$ cat src/rtl/loader_pkg.sv
// rtl/loader_pkg.sv - shared types and helpers for the boot-time program loader
package loader_pkg;

    localparam int LEN_W = 16;

    typedef enum logic [2:0] {
        LEN_LO,
        LEN_HI,
        LOAD,
        CHK,
        RUN,
        ERR
    } loader_state_t;

    function automatic logic [7:0] chk_add(input logic [7:0] sum, input logic [7:0] data);
        return sum + data;
    endfunction

endpackage

$ cat src/rtl/program_loader.sv
// rtl/program_loader.sv - framed byte stream to instruction memory, holds the core in reset until a good image lands
module program_loader
    import loader_pkg::*;
#(
    parameter int ADDR_W    = 12,
    parameter int MEM_BYTES = (1 << ADDR_W)
) (
    input  logic              clk,
    input  logic              rst,
    input  logic              rx_valid,
    input  logic [7:0]        rx_data,
    output logic              rx_ready,
    input  logic              reload,
    output logic              mem_we,
    output logic [ADDR_W-1:0] mem_addr,
    output logic [7:0]        mem_wdata,
    output logic              cpu_rst,
    output logic              done,
    output logic              err
);

    loader_state_t state, stateNext;
    logic [LEN_W-1:0]  len, lenNext;
    logic [LEN_W-1:0]  cnt, cntNext;
    logic [7:0]        sum, sumNext;
    logic              weNext;
    logic [ADDR_W-1:0] addrNext;
    logic [7:0]        wdataNext;
    logic              xfer;
    logic [LEN_W-1:0]  lenFull;
    logic [LEN_W-1:0]  cntInc;

    assign xfer    = rx_valid && rx_ready;
    assign lenFull = {rx_data, len[7:0]};
    assign cntInc  = cnt + LEN_W'(1);

    always_comb begin
        stateNext = state;
        lenNext   = len;
        cntNext   = cnt;
        sumNext   = sum;
        weNext    = 1'b0;
        addrNext  = mem_addr;
        wdataNext = mem_wdata;
        if (reload) begin
            // Reload wins over any byte arriving in the same cycle.
            stateNext = LEN_LO;
            lenNext   = '0;
            cntNext   = '0;
            sumNext   = '0;
        end else if (xfer) begin
            unique case (state)
                LEN_LO: begin
                    lenNext   = {len[15:8], rx_data};
                    stateNext = LEN_HI;
                end
                LEN_HI: begin
                    lenNext = lenFull;
                    cntNext = '0;
                    sumNext = '0;
                    if ({1'b0, lenFull} > (LEN_W+1)'(MEM_BYTES))
                        stateNext = ERR;
                    else if (lenFull == '0)
                        stateNext = CHK;
                    else
                        stateNext = LOAD;
                end
                LOAD: begin
                    weNext    = 1'b1;
                    addrNext  = cnt[ADDR_W-1:0];
                    wdataNext = rx_data;
                    sumNext   = chk_add(sum, rx_data);
                    cntNext   = cntInc;
                    if (cntInc == len)
                        stateNext = CHK;
                end
                CHK: begin
                    stateNext = (rx_data == sum) ? RUN : ERR;
                end
                default: ;
            endcase
        end
    end

    // Status outputs are registered from the next state so they line up with it.
    always_ff @(posedge clk or negedge rst) begin
        if (!rst) begin
            state     <= LEN_LO;
            len       <= '0;
            cnt       <= '0;
            sum       <= '0;
            rx_ready  <= 1'b0;
            mem_we    <= 1'b0;
            mem_addr  <= '0;
            mem_wdata <= '0;
            cpu_rst   <= 1'b1;
            done      <= 1'b0;
            err       <= 1'b0;
        end else begin
            state     <= stateNext;
            len       <= lenNext;
            cnt       <= cntNext;
            sum       <= sumNext;
            rx_ready  <= (stateNext != RUN) && (stateNext != ERR);
            mem_we    <= weNext;
            mem_addr  <= addrNext;
            mem_wdata <= wdataNext;
            cpu_rst   <= (stateNext != RUN);
            done      <= (stateNext == RUN);
            err       <= (stateNext == ERR);
        end
    end

endmodule

$ cat config.mk
export PLATFORM = asap7
export DESIGN_NAME = program_loader
export DESIGN_NICKNAME = d
export VERILOG_FILES = /design/src/rtl/loader_pkg.sv /design/src/rtl/program_loader.sv
export SDC_FILE = /design/constraint.sdc
export NUM_CORES = 1
export LEC_CHECK = 0
export BUFFER_PORTS_ARGS = -buffer_cell BUFx2_ASAP7_75t_R
export CAP_MARGIN = 20
export CORE_MARGIN = 0.75
export CORE_UTILIZATION = 65
export CORNER = BC
export DETAILED_ROUTE_END_ITERATION = 7
export PLACE_DENSITY = 0.87
export SETUP_SLACK_MARGIN = 30.0
export SYNTH_ARGS = -nofsm -noshare
export SYNTH_HDL_FRONTEND = slang
export SYNTH_SLANG_ARGS = --single-unit
$ cat constraint.sdc
# times in ps, capacitances in fF
create_clock -name clk -period 740 [get_ports clk]
set_input_delay 37 -clock clk [delete_from_list [all_inputs] [get_ports clk]]
set_output_delay 37 -clock clk [all_outputs]
set_load 2 [all_outputs]
==> results.cfg <==
[global_route]
grtUsageTotal_pct = 10.6
grt_first_pass_wirelength_um = 1690
grt_pass1_vias = 3739
grt_max_degree = 69
gr-total-overflow = 0

[sta]
hold_viol = 0
max_freq_mhz = 2470
slew_viol_final = 0
post-route-period-util_pct = 54.7
worstMarginPinSlew_ps = 217
rsz0062_at_grt = no
fin_skew_ps = 4.40
tns_ps = 0
setup_viol = 0
min_period_ps = 405
relSlewSlack_pct = 32.0

[cts]
cts_tree = done
path_clk_slew_ps = 26
cts_resized = 0
h-tree-depth = 3
cts_num_sinks = 68
clockBufferDepth = 2
insertion_delay_ps = 47
cts_hold_buf = 0
cts_setup_buffers = 0
cts_inserted_buffers = 9
cts-root-buf = BUFx2

[worst_setup_path]
cp_data_required_time_ps = 773
crit_fanout = 52
cp_slowest_cell = INVx2
crit_path_frequent_cell = OR3x1
end_kind = register
critPathKind = register to register
crit_chain = INVx1, OR3x1, OR4x1, INVx2, AND4x1, OA31x2, OR3x1, AO21x1
arrival_ps = 438
crit_start = state[2]
slowest_delay_ps = 111
worstReg2RegStart = state[2]
start_kind = register

[yosys]
synth_area_leader_cell = DFFASRHQNx1
yosysUniqueCellTypes = 37
synthCells = 427
synthArstFlopShare_pct = 100
synth_seq_area_share_pct = 42.9
synth_area_um2 = 60.1
ys.flop_type = DFFASRHQNx1
ys_warn_count = 1
yosys_register_bits = 68
synth_area_per_cell_um2 = 0.141
synthDominantCellAreaShare_pct = 42.9
synth_top_cells_by_area = DFFASRHQNx1 43%, INVx1 5.1%, XNOR2x2 5.1%

[hold_path]
hp-class = primary input to register
min_from = rx_data[4]

[finish]
drive_above_1_share_pct = 29.4
stdcell_count = 591
antenna_cells = 0
area_growth_pct = 11.7
final_cell_mix = 70 x INVx1, 68 x DFFASRHQNx1, 68 x TIEHIx1
fin_nets = 528
layout_commonest_cell = INVx1

[floorplan]
dieArea_um2 = 123
rows = 35
initial_core_util_pct = 66.5
die_height_um = 11.1
core_um2 = 90.3
die_w_um = 11.1
io-pin-count = 37

[run_status]
run_status = completed

[drt]
via_count = 4099
routed_wirelength_um = 1030
viasPerCell = 6.94
dr.pass1.iters = 4
drc = 0
drt_iter0_drc = 114
wl_per_cell_um = 1.74
antenna_left = 0

[placement]
place_congestion = 0.565
dp_hpwl_um = 722
place_inst = 575
port_buffers = 36

[power]
switchingPower_mw = 0.134
p_total_mw = 0.372
p_seq_share_pct = 42.5
p_per_area_nw_per_um2 = 5540
worst_ir_drop_vdd_mv = 1.94
power.internal_mw = 0.238
leakage_nw = 32.7
combPwrFrac_pct = 35.0
swShare_pct = 35.9
power_frac_clock_pct = 22.5

[job]
drv_cap = 0
cells in the mapped netlist, types with 3 or more instances:
cell type	number
BUFx2	22
OR3x1	12
AO221x1	3
AO32x1	7
NAND2x1	25
AND3x1	8
OR5x1	6
XOR2x2	16
NOR2x1	9
XNOR2x2	19
OA211x2	11
OA21x2	18
AND2x2	22
OR2x2	6
AO21x1	31
OR4x1	6
DFFASRHQNx1	68
AND4x1	7
AO22x1	12
AOI21x1	13
OAI21x1	15
INVx1	70
per-layer routing:
layer | GRT usage, % | routed length (um) | vias up
M1 | - | - | 1530
M2 | 24.6 | 354 | 2286
M3 | 21.7 | 533 | 251
M4 | 2.35 | 109 | 32
M5 | 3.50 | 31 | 0
M6 | 0 | 0 | 0
M7 | 0 | 0 | -
critical path, delay by kind of cell, from the launching register on:
| family | cells | cell delay, ps |
|---|---|---|
| flip-flops | 1 | 46 |
| AO/OA/AOI/OAI | 2 | 32 |
| AND/OR/NAND/NOR | 4 | 168 |
| buffers and inverters | 2 | 126 |
power by group through the flow:
stage	Combinational (mW)	Clock, mW	Sequential [mW]
after global placement	0.129	0	0.161
after floorplan	0.101	0	0.157
after global routing	0.137	0.0880	0.160
after CTS	0.130	0.0838	0.158
final	0.130	0.0836	0.158
after detailed placement	0.130	0	0.162
worst paths after layout:
path,endpoint,slack (ps),cells past startpoint
max,sum[7],335,8
min in group asynchronous,err,32,1
min,len[12],9,2
min reg2reg,mem_addr[8],40,1
max in group asynchronous,cpu_rst,638,1
max reg2reg,sum[7],335,8
kinds of logic after synthesis:
family,after synthesis,synth area share (%)
adder cells (fa/ha/maj),2,0.437
other,1,0.0728
XOR/XNOR,37,9.93
buffers and inverters,97,8.50
AND/OR/NAND/NOR,106,16.4
AO/OA/AOI/OAI,116,21.7
flip-flops,68,42.9
per-stage QoR:
step / util, % / hold WS [ps] / cell area, um2 / setup slack (ps)
floorplan: - / 11.2 / 63.0 / 434
global placement: 72.8 / 39.4 / 65.7 / 353
detailed placement: 72.8 / 39.6 / 65.7 / 347
CTS: 74.3 / 8.31 / 67.1 / 344
global route: 74.3 / 6.88 / 67.1 / 327
finish: 74.3 / 8.62 / 67.1 / 335
cell type report:
| class | instances | area (um2) |
|---|---|---|
| multi-input cells | 261 | 29.1 |
| repair buffers | 36 | 2.62 |
| clock buffers | 13 | 1.11 |
| clock inverters | 3 | 0.248 |
| fillers | 471 | 23.2 |
| inverters | 72 | 3.18 |
| tie cells | 68 | 2.97 |
| flip-flops and latches | 68 | 25.8 |
| well taps | 70 | 2.04 |
registers in the layout, indices dropped and copies added, names as in the netlist:
name       cells
sum            8
mem_wdata      8
mem_addr      12
state          3
err            1
cpu_rst        1
cnt           16
len           16
done           1
rx_ready       1
mem_we         1
No activity file was read; power rests on OpenSTA's default activity.
